File: config.mk
export PLATFORM = ihp-sg13g2
export DESIGN_NAME = rpsc_annunciator
export DESIGN_NICKNAME = d
export VERILOG_FILES = /design/src/rtl/rpsc_annunciator.sv
export SDC_FILE = /design/constraint.sdc
export NUM_CORES = 1
export LEC_CHECK = 0
export ABC_AREA = 1
export ABC_CLOCK_PERIOD_IN_PS = 2800
export BUFFER_PORTS_ARGS = -buffer_cell sg13g2_buf_2
export CAP_MARGIN = 20
export CORE_MARGIN = 30
export CORE_UTILIZATION = 53
export CTS_CLUSTER_DIAMETER = 120
export DETAILED_ROUTE_END_ITERATION = 12
export GPL_TIMING_DRIVEN = 1
export PLACE_DENSITY = 0.84
export SYNTH_ARGS = -nofsm -noshare
export SYNTH_HDL_FRONTEND = slang
export SYNTH_SLANG_ARGS = --single-unit
File: constraint.sdc
create_clock -name clk -period 2.8 [get_ports clk]
set_clock_uncertainty 0.05 [all_clocks]
set_input_delay 0.14 -clock clk [delete_from_list [all_inputs] [get_ports clk]]
set_output_delay 0.14 -clock clk [all_outputs]
set_load 0.005 [all_outputs]
File: src/rtl/rpsc_annunciator.sv
// rtl/rpsc_annunciator.sv - RPSC fault annunciator: debounce, trip latch, first-out, lamps, horn, PAMP interlock
module rpsc_annunciator #(
    parameter int N_CH         = 8,
    parameter int DEBOUNCE_CYC = 16,
    parameter int FLASH_HALF   = 50000
) (
    input  logic            clk,
    input  logic            reset,
    input  logic [N_CH-1:0] i_ff_out,
    input  logic            i_ack,
    input  logic            i_clear,
    input  logic            i_lamp_test,
    output logic [N_CH-1:0] o_lamp,
    output logic [N_CH-1:0] o_first_out,
    output logic            o_horn,
    output logic            o_alarm_active,
    output logic            o_pamp_interlock
);

    localparam int CW = $clog2(DEBOUNCE_CYC + 1);
    localparam int FW = $clog2(FLASH_HALF);

    localparam logic [1:0] ST_NORMAL = 2'd0;
    localparam logic [1:0] ST_UNACK  = 2'd1;
    localparam logic [1:0] ST_ACKED  = 2'd2;

    logic [N_CH-1:0] ff_s1, ff_s2;
    logic [2:0]      ctl_s1, ctl_s2, ctl_d;
    logic [N_CH-1:0] filt, filt_d;
    logic [CW-1:0]   db_cnt [N_CH];
    logic [N_CH-1:0] trip_latch, ack;
    logic [N_CH-1:0] first_out;
    logic [1:0]      state;
    logic [FW-1:0]   flash_cnt;
    logic            flash_phase;

    logic            ack_edge, clear_edge;
    logic [N_CH-1:0] set_mask, clr_mask, latch_nxt, ack_nxt, lowest_set, lamp_nxt;
    logic [1:0]      state_nxt;

    // Two-flop synchronizers for the trip lines and the operator controls
    always_ff @(posedge clk or posedge reset) begin
        if (reset) begin
            ff_s1  <= '0;
            ff_s2  <= '0;
            ctl_s1 <= '0;
            ctl_s2 <= '0;
            ctl_d  <= '0;
        end else begin
            ff_s1  <= i_ff_out;
            ff_s2  <= ff_s1;
            ctl_s1 <= {i_lamp_test, i_clear, i_ack};
            ctl_s2 <= ctl_s1;
            ctl_d  <= ctl_s2;
        end
    end

    // Per-channel debounce: filtered value follows only after DEBOUNCE_CYC steady differing cycles
    always_ff @(posedge clk or posedge reset) begin
        if (reset) begin
            filt   <= '0;
            filt_d <= '0;
            for (int i = 0; i < N_CH; i++) db_cnt[i] <= '0;
        end else begin
            filt_d <= filt;
            for (int i = 0; i < N_CH; i++) begin
                if (ff_s2[i] == filt[i]) begin
                    db_cnt[i] <= '0;
                end else if (db_cnt[i] == CW'(DEBOUNCE_CYC - 1)) begin
                    filt[i]   <= ff_s2[i];
                    db_cnt[i] <= '0;
                end else begin
                    db_cnt[i] <= db_cnt[i] + 1'b1;
                end
            end
        end
    end

    // Next-state latch/ack bits; an ack edge swallows a coincident clear edge
    always_comb begin
        ack_edge   = ctl_s2[0] & ~ctl_d[0];
        clear_edge = ctl_s2[1] & ~ctl_d[1] & ~ack_edge;
        set_mask   = filt & ~filt_d & ~ack;
        clr_mask   = clear_edge ? (ack & ~filt) : '0;
        latch_nxt  = (trip_latch & ~clr_mask) | set_mask;
        if (ack_edge) ack_nxt = ack | trip_latch;
        else          ack_nxt = ack & ~clr_mask;
        if (latch_nxt == '0)                 state_nxt = ST_NORMAL;
        else if ((latch_nxt & ~ack_nxt) != '0) state_nxt = ST_UNACK;
        else                                 state_nxt = ST_ACKED;
        lowest_set = '0;
        for (int i = N_CH - 1; i >= 0; i--) begin
            if (set_mask[i]) lowest_set = N_CH'(1) << i;
        end
    end

    // Trip latches, ack bits, FSM and first-out register
    always_ff @(posedge clk or posedge reset) begin
        if (reset) begin
            trip_latch <= '0;
            ack        <= '0;
            state      <= ST_NORMAL;
            first_out  <= '0;
        end else begin
            trip_latch <= latch_nxt;
            ack        <= ack_nxt;
            state      <= state_nxt;
            if (trip_latch == '0 && set_mask != '0)
                first_out <= lowest_set;
            else if ((first_out & latch_nxt) == '0)
                first_out <= '0;
        end
    end

    // Free-running flash generator; phase starts high out of reset
    always_ff @(posedge clk or posedge reset) begin
        if (reset) begin
            flash_cnt   <= '0;
            flash_phase <= 1'b1;
        end else if (flash_cnt == FW'(FLASH_HALF - 1)) begin
            flash_cnt   <= '0;
            flash_phase <= ~flash_phase;
        end else begin
            flash_cnt <= flash_cnt + 1'b1;
        end
    end

    // Lamp drive: test forces on, unacked flashes, acked steady
    always_comb begin
        if (ctl_s2[2]) lamp_nxt = '1;
        else           lamp_nxt = (trip_latch & ~ack & {N_CH{flash_phase}}) | (trip_latch & ack);
    end

    // Registered operator-facing outputs
    always_ff @(posedge clk or posedge reset) begin
        if (reset) begin
            o_lamp           <= '0;
            o_first_out      <= '0;
            o_horn           <= 1'b0;
            o_alarm_active   <= 1'b0;
            o_pamp_interlock <= 1'b0;
        end else begin
            o_lamp           <= lamp_nxt;
            o_first_out      <= first_out;
            o_horn           <= (state == ST_UNACK);
            o_alarm_active   <= |trip_latch;
            o_pamp_interlock <= (|trip_latch) | (|filt);
        end
    end

endmodule
==> key figures, run 1 <==
Outcome
  • Outcome: finished, violations left
  • Violated checks: max-fanout violations

Detailed routing
  • Vias/cell: 6.07
  • WL/cell: 23.4 microns
  • DRC: 0
  • Total routed wirelength: 14.7 mm
  • First DRT Iteration DRCs: between 150 and 200
  • Via count: 3825
  • Pre-antenna DRT Iters: 4
  • Number of routed nets with antenna violations: 0

STA
  • Max-fanout violation count: 1
  • Pins Over Slew Limit: 0
  • Final worst path period share: 63.6%
  • Worst slew pin tran: 0.299 ns
  • Final setup viols: 0
  • Slew headroom: 88.1%
  • RSZ-0062 raised after global routing: false
  • Final Critical Period: about 1.8 ns
  • Setup ws final: slightly above 1 ns
  • Final hold violations: 0
  • TNS Setup: 0 ns
  • Maximum clock rate: roughly 0.56 GHz

Power and ir drop
  • Combinational share of power: around 2.5%
  • Sw Ratio: 14.6%
  • Share of power burned in registers: 64.9%
  • Leak: 0.520 uW
  • Power Density: 376 mW/mm^2
  • Clk pwr share: 32.5%
  • P_int: between 3000 and 4000 uW
  • Net load switching power: ~630 uW
  • Final Power: roughly 4300 uW
  • Max IR drop VDD: 3.15 mV

Logic synthesis
  • Post-Syn Area: 0.00991 sq mm
  • Top cells by area, synth: dfrbpq_1 70%, nand2_1 4.5%, inv_1 4.2%, o21ai_1 4.1%, nor3_1 2.6%
  • Synthesized area per cell: 19.8 sq um
  • Synth top area share: 70.2%
  • #FFs+latches synth: 142
  • Distinct cells, synth: 22
  • Synthesized instance count: 500
  • Syn Nets: around 510
  • Post-synthesis sequential area ratio: between 70% and 80%
  • Synth Warn #: 1
  • Area leader, netlist: dfrbpq_1

Layout
  • ANT cells: 0
  • Fraction of layout cells with a size suffix above 1: 14.0%
  • Number of fill cells: 870
  • Area grow syn2layout: 16.0%
  • Most common cell after layout, fill and taps aside: dfrbpq_1
  • Fin cells: 630
  • Most frequent cells in the layout: 142 x dfrbpq_1, 89 x inv_1, 61 x nand2_1
  • # nets final: ~630

Die
  • Core Region: 0.0186 sq mm
  • Die Span X: ~200 microns
  • # Taps: 0
  • Area of the die: 0.0387 sq mm
  • Cell Rows: 36
  • Chip Height: 197 microns
  • Starting density of the core: 53.4%
  • # IOs: 32

Clock tree
  • Clock net sink count: 142
  • Post-CTS Hold Buffers: 12
  • Clk slew on worst S/H paths: about 0.040 ns
  • Clock buffer depth: 3
  • H-tree depth: 5
  • Num CTS Buffers: 49
  • Cts repair resizes: 0
  • CTS Root Buffer Type: buf_4
  • CTS tree: built
  • Worst skew pair latency: 0.42 ns
  • Post-CTS Setup Bufs: 0

Place
  • IO Port Bufs: 31
  • Place WS: 1.08 ns
  • Routability cong.: around 0.5
  • Cells after DPL: 555
  • Hpwl dp: between 10 and 15 mm

Flow run
  • # Max-Cap Violations: 0

Global routing
  • Vias in the first global route: 3908
  • Total GRT Usage: 5.24%
  • Total global routing overflow: 0
  • Antenna violations before repair: 0
  • Largest net degree at the start of global routing: 17
  • First-pass GRT wire length: between 20 and 25 mm

Critical path
  • Critical Path Sink Type: register
  • Reg2reg setup slack: approximately 1 ns
  • CP Launch Type: register
  • Worst path required time: 3.05 ns
  • Crit path max fanout: 5
  • WS Path Type: register to register
  • WP data arrival: 2.03 ns

Min path
  • HP Class: primary input to register
-- metrics by stage --
| stage | util, % | instance area, sq um | hold slack (ns) |
|---|---|---|---|
| 6_report | 62.0 | 11500 | 0.131 |
| 3_3_place_gp | 55.9 | 10400 | 0.134 |
| 5_1_grt | 62.0 | 11500 | 0.0858 |
| 3_5_place_dp | 55.9 | 10400 | 0.134 |
| 2_1_floorplan | - | 9910 | 0.122 |
| 4_1_cts | 62.0 | 11500 | 0.106 |
-- worst max-delay path: stages (launching register included) --
cell	delay [ns]
dfrbpq_1	0.22
nand2_2	0.09
nor3_2	0.17
nand4_1	0.27
nor3_2	0.20
nand3_1	0.26
nor3_2	0.19
nand2_2	0.09
nand2_2	0.04
nor2b_2	0.09
-- power by group through the flow --
stage / Clock (uW) / Combinational, uW / Sequential [uW]
6_report: 1410 / 109 / 2810
5_1_grt: 1530 / 123 / 2810
4_1_cts: 1430 / 111 / 2810
3_5_place_dp: 0 / 99.3 / 2840
3_3_place_gp: 0 / 94.6 / 2840
2_1_floorplan: 0 / 59.4 / 2840
-- final cells by class --
type	instances	area, sq um	share of cell area (%)
Timing Repair Buffer	68	659	5.73
Sequential cell	142	6960	60.5
Clock inverter	14	76.2	0.663
Multi-Input combinational cell	281	2530	22.0
Clock buffer	49	856	7.45
Inverter	76	415	3.61
-- registers in the layout, summed over array words and instances (netlist names) --
register          cells
o_pamp_interlock      1
state                 2
filt_d                8
ctl_s1                3
db_cnt               40
ctl_s2                3
ctl_d                 2
flash_cnt            16
first_out             8
flash_phase           1
ff_s2                 8
trip_latch            8
ff_s1                 8
o_lamp                8
o_alarm_active        1
filt                  8
ack                   8
o_horn                1
o_first_out           8
-- kinds of logic (layout without fill, tap and decap cells) --
group | count (synthesis) | in the layout | synth area share, %
DFF | 142 | 142 | 70.2
and+or+nand+nor | 202 | 202 | 17.5
buffers and inverters | 77 | 207 | 4.25
xor gates and xnor gates | 15 | 15 | 2.20
AOI/OAI and AO/OA | 64 | 64 | 5.88
-- cells in the mapped netlist --
cell type / count
dfrbpq_1: 142
inv_1: 76
nand2_1: 61
o21ai_1: 45
nor2_1: 33
nor3_1: 28
nor2b_1: 25
nand3_1: 20
a21oi_1: 18
nor4_1: 16
xor2_1: 10
xnor2_1: 5
nand4_1: 4
nand2_2: 3
nor3_2: 3
or2_1: 3
and2_1: 2
nand2b_1: 2
a22oi_1: 1
buf_1: 1
nand3b_1: 1
nor2b_2: 1
-- per-layer routing --
layer	share of wire [%]	track usage, %	routed length [microns]
Metal2	55	13.5	8060
Metal4	3.7	0	546
Metal5	0	0	0
Metal3	41	8.05	6110
-- final timing paths --
path | from | endpoint | depth (start not counted)
max | flash_cnt[0]$_DFF_PP0_ | flash_cnt[15]$_DFF_PP0_ | 9
min | i_ff_out[3] | ff_s1[3]$_DFF_PP0_ | 2
max reg2reg | flash_cnt[0]$_DFF_PP0_ | flash_cnt[15]$_DFF_PP0_ | 9
min reg2reg | ctl_s1[2]$_DFF_PP0_ | ctl_s2[2]$_DFF_PP0_ | 0
max in group asynchronous | reset | db_cnt[37]$_DFF_PP0_ | 7
min in group asynchronous | reset | flash_phase$_DFFE_PP1P_ | 3
Power figures use the tool's default switching activity.
==> run 2, diff against run 1 <==
--- a/config.mk
+++ b/config.mk
@@ -6,15 +6,15 @@
 export NUM_CORES = 1
 export LEC_CHECK = 0
 export ABC_AREA = 1
-export ABC_CLOCK_PERIOD_IN_PS = 2800
+export ABC_CLOCK_PERIOD_IN_PS = 1700
 export BUFFER_PORTS_ARGS = -buffer_cell sg13g2_buf_2
 export CAP_MARGIN = 20
 export CORE_MARGIN = 30
-export CORE_UTILIZATION = 53
+export CORE_UTILIZATION = 58
 export CTS_CLUSTER_DIAMETER = 120
 export DETAILED_ROUTE_END_ITERATION = 12
 export GPL_TIMING_DRIVEN = 1
-export PLACE_DENSITY = 0.84
+export PLACE_DENSITY = 0.87
 export SYNTH_ARGS = -nofsm -noshare
 export SYNTH_HDL_FRONTEND = slang
 export SYNTH_SLANG_ARGS = --single-unit
==> constraint.sdc (replaced) <==
create_clock -name clk -period 1.7 [get_ports clk]
set_clock_uncertainty 0.05 [all_clocks]
set_input_delay 0.085 -clock clk [delete_from_list [all_inputs] [get_ports clk]]
set_output_delay 0.085 -clock clk [all_outputs]
set_load 0.005 [all_outputs]
==> key figures, run 2 (synthesis results as in run 1) <==
Die
  • Core Region: 0.0167 sq mm (was 0.0186 sq mm)
  • # IOs: 32 (unchanged)
  • Cell Rows: 34 (was 36)
  • Chip Height: 191 microns (was 197 microns)
  • Die Span X: 191 microns (was 197 microns)
  • # Taps: 0 (unchanged)
  • Starting density of the core: 59.3% (was 53.4%)
  • Area of the die: 0.0364 sq mm (was 0.0387 sq mm)

Clock tree
  • Num CTS Buffers: 49 (unchanged)
  • Worst skew pair latency: 0.43 ns (was 0.42 ns)
  • H-tree depth: 5 (unchanged)
  • Clock buffer depth: 3 (unchanged)
  • CTS Root Buffer Type: buf_4 (unchanged)
  • Cts repair resizes: 0 (unchanged)
  • Clock net sink count: 142 (unchanged)
  • Clk slew on worst S/H paths: 0.04 ns (about the same)
  • CTS tree: built (unchanged)

Detailed routing
  • DRC: 0 (unchanged)
  • Via count: 3921 (was 3825)
  • Vias/cell: 6.09 (was 6.07)
  • Number of routed nets with antenna violations: 0 (unchanged)
  • First DRT Iteration DRCs: 197 (was 181)
  • WL/cell: 23.3 microns (was 23.4 microns)
  • Pre-antenna DRT Iters: 4 (unchanged)
  • Total routed wirelength: 15.0 mm (was 14.7 mm)

Critical path
  • Slowest stage delay, CP: 0.19 ns (was 0.27 ns)
  • Crit path max fanout: 8 (was 5)
  • Crit-path cells: nand2b_1, nand3_1, buf_1, nor3_1, o21ai_1, nand2_1, nand2_1, nor2_1, nand2_1, nand3_1, nand2_1 (was nand2_2, nor3_2, nand4_1, nor3_2, nand3_1, nor3_2, nand2_2, nand2_2, nor2b_2)
  • Most frequent CP cell: nand2_1
  • CP max stage cell: nand3_1 (was nand4_1)
  • R2r startpoint: ctl_d[0]$_DFF_PP0_ (was flash_cnt[0]$_DFF_PP0_)
  • Worst path depth: 11 (was 9)
  • CP Launch Type: register (unchanged)
  • Reg2reg setup slack: 0.06 ns (was 1.02 ns)
  • WP data arrival: 1.89 ns (was 2.03 ns)
  • Reg2Reg Depth: 11 (was 9)
  • Critical Path Sink Type: register (unchanged)
  • Worst setup path startpoint: ctl_d[0]$_DFF_PP0_ (was flash_cnt[0]$_DFF_PP0_)
  • CP bufs+invs: 1 (was 0)
  • Cell family with most CP delay: simple AND/OR/NAND/NOR gates (unchanged)
  • WS Path Type: register to register (unchanged)
  • RR Endpoint: first_out[2]$_DFFE_PP0P_ (was flash_cnt[15]$_DFF_PP0_)
  • Worst path required time: 1.95 ns (was 3.05 ns)

Layout
  • Fin cells: 644 (was 630)
  • Register area: 0.00696 sq mm (unchanged)
  • Most common cell after layout, fill and taps aside: dfrbpq_1 (unchanged)
  • Most frequent cells in the layout: 142 x dfrbpq_1, 89 x inv_1, 61 x nand2_1 (unchanged)
  • Fraction of layout cells with a size suffix above 1: 14.0% (about the same)
  • # nets final: 645 (was 631)
  • Max FFs per register: 40 (unchanged)
  • Area grow syn2layout: 17.1% (was 16.0%)
  • Layout Utilization: 69.4% (was 62.0%)
  • Number of fill cells: 687 (was 870)
  • Top flop regs: db_cnt: 40 flops, flash_cnt: 16 flops (unchanged)
  • ANT cells: 0 (unchanged)
  • Largest Register: db_cnt (unchanged)
  • Multi-input logic area: 0.00253 sq mm (unchanged)

Place
  • IO Port Bufs: 31 (unchanged)
  • Hpwl dp: 10.5 mm (was 10.6 mm)
  • Place WS: 0.104 ns (was 1.08 ns)
  • Cells after DPL: 566 (was 555)
  • Routability cong.: 0.520 (was 0.494)

Power and ir drop
  • Power Density: 615 mW/mm^2 (was 376 mW/mm^2)
  • Net load switching power: 1040 uW (was 630 uW)
  • Clk pwr share: 32.5% (about the same)
  • Share of power burned in registers: 64.9% (about the same)
  • Combinational share of power: 2.6% (was 2.5%)
  • P_int: 6090 uW (was 3700 uW)
  • Final Power: 7140 uW (was 4330 uW)
  • Sw Ratio: 14.6% (about the same)
  • Leak: 0.405 uW (was 0.520 uW)
  • Max IR drop VDD: 3.29 mV (was 3.15 mV)

Global routing
  • Total global routing overflow: 0 (unchanged)
  • Largest net degree at the start of global routing: 17 (unchanged)
  • Total GRT Usage: 5.65% (was 5.24%)
  • Vias in the first global route: 3838 (was 3908)
  • First-pass GRT wire length: 24.0 mm (was 24.2 mm)
  • Antenna violations before repair: 0 (unchanged)

Min path
  • Worst Hold Launch: i_ff_out[1] (was i_ff_out[3])
  • Hold path depth: 2 (unchanged)
  • HP Class: primary input to register (unchanged)
  • Hold EP: ff_s1[1]$_DFF_PP0_ (was ff_s1[3]$_DFF_PP0_)

Outcome
  • Violated checks: max-fanout violations (unchanged)
  • Outcome: finished, violations left (unchanged)

STA
  • Worst slew pin tran: 0.339 ns (was 0.299 ns)
  • WHS: 0.0711 ns (was 0.131 ns)
  • Final setup viols: 0 (unchanged)
  • Max-fanout violation count: 1 (unchanged)
  • Slew headroom: 86.5% (was 88.1%)
  • Final worst path period share: 96.4% (was 63.6%)
  • Final Critical Period: 1.64 ns (was 1.78 ns)
  • Final hold violations: 0 (unchanged)
  • Maximum clock rate: 0.610 GHz (was 0.562 GHz)
  • Pins Over Slew Limit: 0 (unchanged)
  • Setup ws final: 0.0605 ns (was 1.02 ns)

Flow run
  • # Max-Cap Violations: 0 (unchanged)
[run 2: cell types whose count changed in the layout (fill, tap and decap cells not counted), sizes merged]
cell	change
buf	+14
[run 2: how the worst max path moves through the flow]
stage | slack [ns] | end
after floorplan | 0.12 | ack[0]$_DFF_PP0_
after CTS | 0.08 | flash_cnt[15]$_DFF_PP0_
after global routing | -0.06 | first_out[2]$_DFFE_PP0P_
after global placement | 0.25 | first_out[0]$_DFFE_PP0P_
final | 0.06 | first_out[2]$_DFFE_PP0P_
after detailed placement | 0.10 | flash_cnt[15]$_DFF_PP0_
[run 2: final cells by class]
type | count | share of cell area, %
multi-input combinational | 281 | 21.8
clock buffer | 49 | 7.38
clock inverter | 14 | 0.657
inverter | 76 | 3.58
sequential | 142 | 60.0
timing repair buffer | 82 | 6.58
[run 2: worst register-to-register path, stage delays in order (launching register included)]
cell      delay [ns]
dfrbpq_1        0.17
nand2b_1        0.09
nand3_1         0.19
buf_1           0.13
nor3_1          0.19
o21ai_1         0.19
nand2_1         0.06
nand2_1         0.06
nor2_1          0.07
nand2_1         0.17
nand3_1         0.08
nand2_1         0.06
[run 2: power by group through the flow]
stage / Combinational (uW) / Sequential, uW / Clock, uW
floorplan: 97.9 / 4680 / 0
global placement: 158 / 4670 / 0
detailed placement: 167 / 4680 / 0
CTS: 186 / 4630 / 2350
global route: 208 / 4630 / 2500
finish: 186 / 4630 / 2320
[run 2: through the flow]
| step | TNS, ns | area, sq um |
|---|---|---|
| final | 0 | 11600 |
| after global routing | -0.312 | 11600 |
| after CTS | 0 | 11600 |
| after detailed placement | 0 | 10500 |
| after global placement | 0 | 10500 |
| after floorplan | 0 | 9910 |
[run 2: what timing repair did]
action,4_1_cts,5_1_grt
endpoints found under the setup margin,0,6
endpoints found under the hold margin,19,0
setup buffers,0,3
hold buffers,12,0
[run 2: routing by layer]
metal	routed length, microns	track usage [%]	vias to the layer above
Metal1	-	-	2024
Metal2	8030	14.5	1766
Metal3	6130	8.43	131
Metal4	834	0.367	0
Metal5	0	0	-
==> run 3, diff against run 2 <==
==> config.mk (replaced) <==
export PLATFORM = ihp-sg13g2
export DESIGN_NAME = rpsc_annunciator
export DESIGN_NICKNAME = d
export VERILOG_FILES = /design/src/rtl/rpsc_annunciator.sv
export SDC_FILE = /design/constraint.sdc
export NUM_CORES = 1
export LEC_CHECK = 0
export ABC_CLOCK_PERIOD_IN_PS = 1700
export BUFFER_PORTS_ARGS = -buffer_cell sg13g2_buf_2
export CAP_MARGIN = 20
export CORE_MARGIN = 22
export CORE_UTILIZATION = 59
export CTS_CLUSTER_DIAMETER = 120
export DETAILED_ROUTE_END_ITERATION = 12
export GPL_TIMING_DRIVEN = 1
export PLACE_DENSITY = 0.88
export SYNTH_ARGS = -nofsm -noshare
export SYNTH_HDL_FRONTEND = slang
export SYNTH_SLANG_ARGS = --single-unit
==> key figures, run 3 <==
Outcome
  • Outcome: finished, violations left (unchanged)
  • Violated checks: max-fanout violations (unchanged)

Detailed routing
  • Number of routed nets with antenna violations: 0 (unchanged)
  • Via count: 4050 (was 3921)
  • Vias/cell: 6.55 (was 6.09)
  • Total routed wirelength: 15.7 mm (was 15.0 mm)
  • First DRT Iteration DRCs: 243 (was 197)
  • WL/cell: 25.5 microns (was 23.3 microns)
  • DRC: 0 (unchanged)
  • Pre-antenna DRT Iters: 4 (unchanged)

Layout
  • Area grow syn2layout: 14.2% (was 17.1%)
  • Most frequent cells in the layout: 142 x dfrbpq_1, 61 x nor2_1, 40 x nand2_1 (was 142 x dfrbpq_1, 89 x inv_1, 61 x nand2_1)
  • ANT cells: 0 (unchanged)
  • Layout Utilization: 69.8% (was 69.4%)
  • Fraction of layout cells with a size suffix above 1: 13.9% (was 14.0%)
  • Number of fill cells: 722 (was 687)
  • Most common cell after layout, fill and taps aside: dfrbpq_1 (unchanged)
  • Top flop regs: db_cnt: 40 flops, flash_cnt: 16 flops (unchanged)
  • Largest Register: db_cnt (unchanged)
  • # nets final: 619 (was 645)
  • Max FFs per register: 40 (unchanged)

Place
  • Routability cong.: 0.513 (was 0.520)
  • Place WS: 0.199 ns (was 0.104 ns)
  • Hpwl dp: 11.3 mm (was 10.5 mm)
  • IO Port Bufs: 31 (unchanged)

Flow run
  • # Max-Cap Violations: 0 (unchanged)

Clock tree
  • Clock buffer depth: 3 (unchanged)
  • CTS tree: built (unchanged)
  • H-tree depth: 5 (unchanged)
  • Clk slew on worst S/H paths: 0.04 ns (about the same)
  • Num CTS Buffers: 49 (unchanged)
  • Post-CTS Setup Bufs: 0 (unchanged)
  • Cts repair resizes: 0 (unchanged)
  • Clock net sink count: 142 (unchanged)
  • CTS Root Buffer Type: buf_4 (unchanged)
  • Worst skew pair latency: 0.43 ns (about the same)

Power and ir drop
  • Power Density: 623 mW/mm^2 (was 615 mW/mm^2)
  • Max IR drop VDD: 6.09 mV (was 3.29 mV)
  • Final Power: 7400 uW (was 7140 uW)
  • Leak: 0.403 uW (was 0.405 uW)

Logic synthesis
  • Synth Warn #: 1 (unchanged)
  • Area leader, netlist: dfrbpq_1 (unchanged)
  • Most common cell in the synthesized netlist: dfrbpq_1 (unchanged)
  • Ys flop type: dfrbpq_1 (unchanged)
  • Post-Syn Area: 0.0104 sq mm (was 0.00991 sq mm)
  • Synthesized area per cell: 20.9 sq um (was 19.8 sq um)
  • #FFs+latches synth: 142 (unchanged)
  • Top cells by area, synth: dfrbpq_1 67%, nor2_1 4.3%, xnor2_1 3.9%, nand2_1 2.8%, xor2_1 2.7% (was dfrbpq_1 70%, nand2_1 4.5%, inv_1 4.2%, o21ai_1 4.1%, nor3_1 2.6%)
  • Distinct cells, synth: 30 (was 22)
  • Top cells by count, synth: 142 x dfrbpq_1, 61 x nor2_1, 40 x nand2_1, 28 x xnor2_1, 27 x o21ai_1 (was 142 x dfrbpq_1, 76 x inv_1, 61 x nand2_1, 45 x o21ai_1, 33 x nor2_1)
  • Synthesized instance count: 498 (was 500)
  • Post-synthesis sequential area ratio: 66.9% (was 70.2%)
  • Synth top area share: 66.9% (was 70.2%)
  • Syn Nets: 511 (was 513)

Critical path
  • WP data arrival: 1.76 ns (was 1.89 ns)
  • CP bufs+invs: 0 (was 1)
  • CP Launch Type: register (unchanged)
  • Cell family with most CP delay: compound AO/OA/AOI/OAI gates (was simple AND/OR/NAND/NOR gates)
  • Worst path required time: 1.94 ns (was 1.95 ns)
  • Crit path max fanout: 7 (was 8)
  • Critical Path Sink Type: register (unchanged)
  • Most frequent CP cell: o21ai_1 (was nand2_1)
  • CP max stage cell: o21ai_1 (was nand3_1)
  • Crit-path cells: nor2b_1, a22oi_1, nand4_1, o21ai_1, nand2_1, o21ai_1 (was nand2b_1, nand3_1, buf_1, nor3_1, o21ai_1, nand2_1, nand2_1, nor2_1, nand2_1, nand3_1, nand2_1)
  • WS Path Type: register to register (unchanged)
  • Slowest stage delay, CP: 0.32 ns (was 0.19 ns)

Global routing
  • First-pass GRT wire length: 25.6 mm (was 24.0 mm)
  • Total GRT Usage: 7.03% (was 5.65%)
  • Antenna violations before repair: 0 (unchanged)
  • Largest net degree at the start of global routing: 17 (unchanged)
  • Vias in the first global route: 4113 (was 3838)
  • Total global routing overflow: 0 (unchanged)

Die
  • Core Region: 0.0170 sq mm (was 0.0167 sq mm)
  • Die Span X: 177 microns (was 191 microns)
  • Cell Rows: 34 (unchanged)
  • Starting density of the core: 61.1% (was 59.3%)
  • Area of the die: 0.0313 sq mm (was 0.0364 sq mm)
  • # Taps: 0 (unchanged)
  • Chip Height: 177 microns (was 191 microns)
  • # IOs: 32 (unchanged)

STA
  • Setup ws final: 0.172 ns (was 0.0605 ns)
  • Slew headroom: 87.0% (was 86.5%)
  • Final setup viols: 0 (unchanged)
  • WHS: 0.0287 ns (was 0.0711 ns)
  • TNS Setup: 0 ns (unchanged)
  • Final hold violations: 0 (unchanged)
  • Final worst path period share: 89.9% (was 96.4%)
  • Final Critical Period: 1.53 ns (was 1.64 ns)
  • Max-fanout violation count: 1 (unchanged)
  • Maximum clock rate: 0.654 GHz (was 0.610 GHz)
  • RSZ-0062 raised after global routing: false
  • Worst slew pin tran: 0.326 ns (was 0.339 ns)
  • Pins Over Slew Limit: 0 (unchanged)

Min path
  • HP Class: primary input to asynchronous set/reset pin (was primary input to register)
run 3: cell count changes in the layout (fill, tap and decap cells not counted), moves of 12 or more:
cell	before	now
inv_1	89	36
nor2_1	33	61
nor3_1	28	3
xnor2_1	5	28
nand2_1	61	40
o21ai_1	45	27
and2_1	2	16
a22oi_1	1	14
nand4_1	4	16
run 3: per-stage QoR:
step / instances / instance area, sq um
after global routing: 618 / 11900
after floorplan: 498 / 10400
after global placement: 544 / 10800
after CTS: 618 / 11900
final: 618 / 11900
after detailed placement: 544 / 10800
run 3: power breakdown:
part           internal [uW]  total [uW]  switching (uW)
sequential              4680        4750            69.5
combinational            126         316             190
clock                   1420        2330             909
total                   6230        7400            1170
run 3: per-layer routing:
layer	up-vias	routed length (microns)	GRT usage [%]
Metal1	2018	-	-
Metal2	1846	8210	17.9
Metal3	184	6600	10.6
Metal4	2	926	0.538
Metal5	-	7	0
run 3: what timing repair did:
item                                    CTS  global route
endpoints found under the hold margin    11             0
hold buffers                             11             0
endpoints found under the setup margin    0             0
run 3: final timing paths:
| kind | startpoint | end | slack (ns) | cells past startpoint |
|---|---|---|---|---|
| worst min register to register | ff_s1[7]$_DFF_PP0_ | ff_s2[7]$_DFF_PP0_ | 0.14 | 0 |
| worst max register to register | filt[0]$_DFFE_PP0P_ | first_out[1]$_DFFE_PP0P_ | 0.17 | 6 |
| max in group asynchronous | reset | ff_s1[6]$_DFF_PP0_ | 1.14 | 5 |
| worst min-delay path | reset | db_cnt[16]$_DFF_PP0_ | 0.03 | 3 |
| worst max-delay path | filt[0]$_DFFE_PP0P_ | first_out[1]$_DFFE_PP0P_ | 0.17 | 6 |
| min in group clk | i_ff_out[1] | ff_s1[1]$_DFF_PP0_ | 0.07 | 2 |
run 3: kinds of logic (layout without fill, tap and decap cells):
family | Yosys count | in the layout | share of synthesized area (%)
AO/OA/AOI/OAI | 54 | 54 | 5.12
XOR/XNOR | 47 | 47 | 6.56
buffers and inverters | 37 | 157 | 2.41
flip-flops | 142 | 142 | 66.9
multiplexers | 9 | 9 | 1.57
AND/OR/NAND/NOR | 209 | 209 | 17.5
run 3: cell type report:
type	instances	area (sq um)	area share, %
Clock buffer	49	856	7.21
Multi-Input combinational cell	319	3200	26.9
Clock inverter	14	76.2	0.641
Sequential cell	142	6960	58.5
Timing Repair Buffer	71	673	5.66
Inverter	23	127	1.07
run 3: worst reg2reg max path: cells and delay by family, from the launching register on:
family / cells / stage delay, ns
AOI/OAI and AO/OA: 3 / 0.61
DFF: 1 / 0.24
and+or+nand+nor: 3 / 0.49
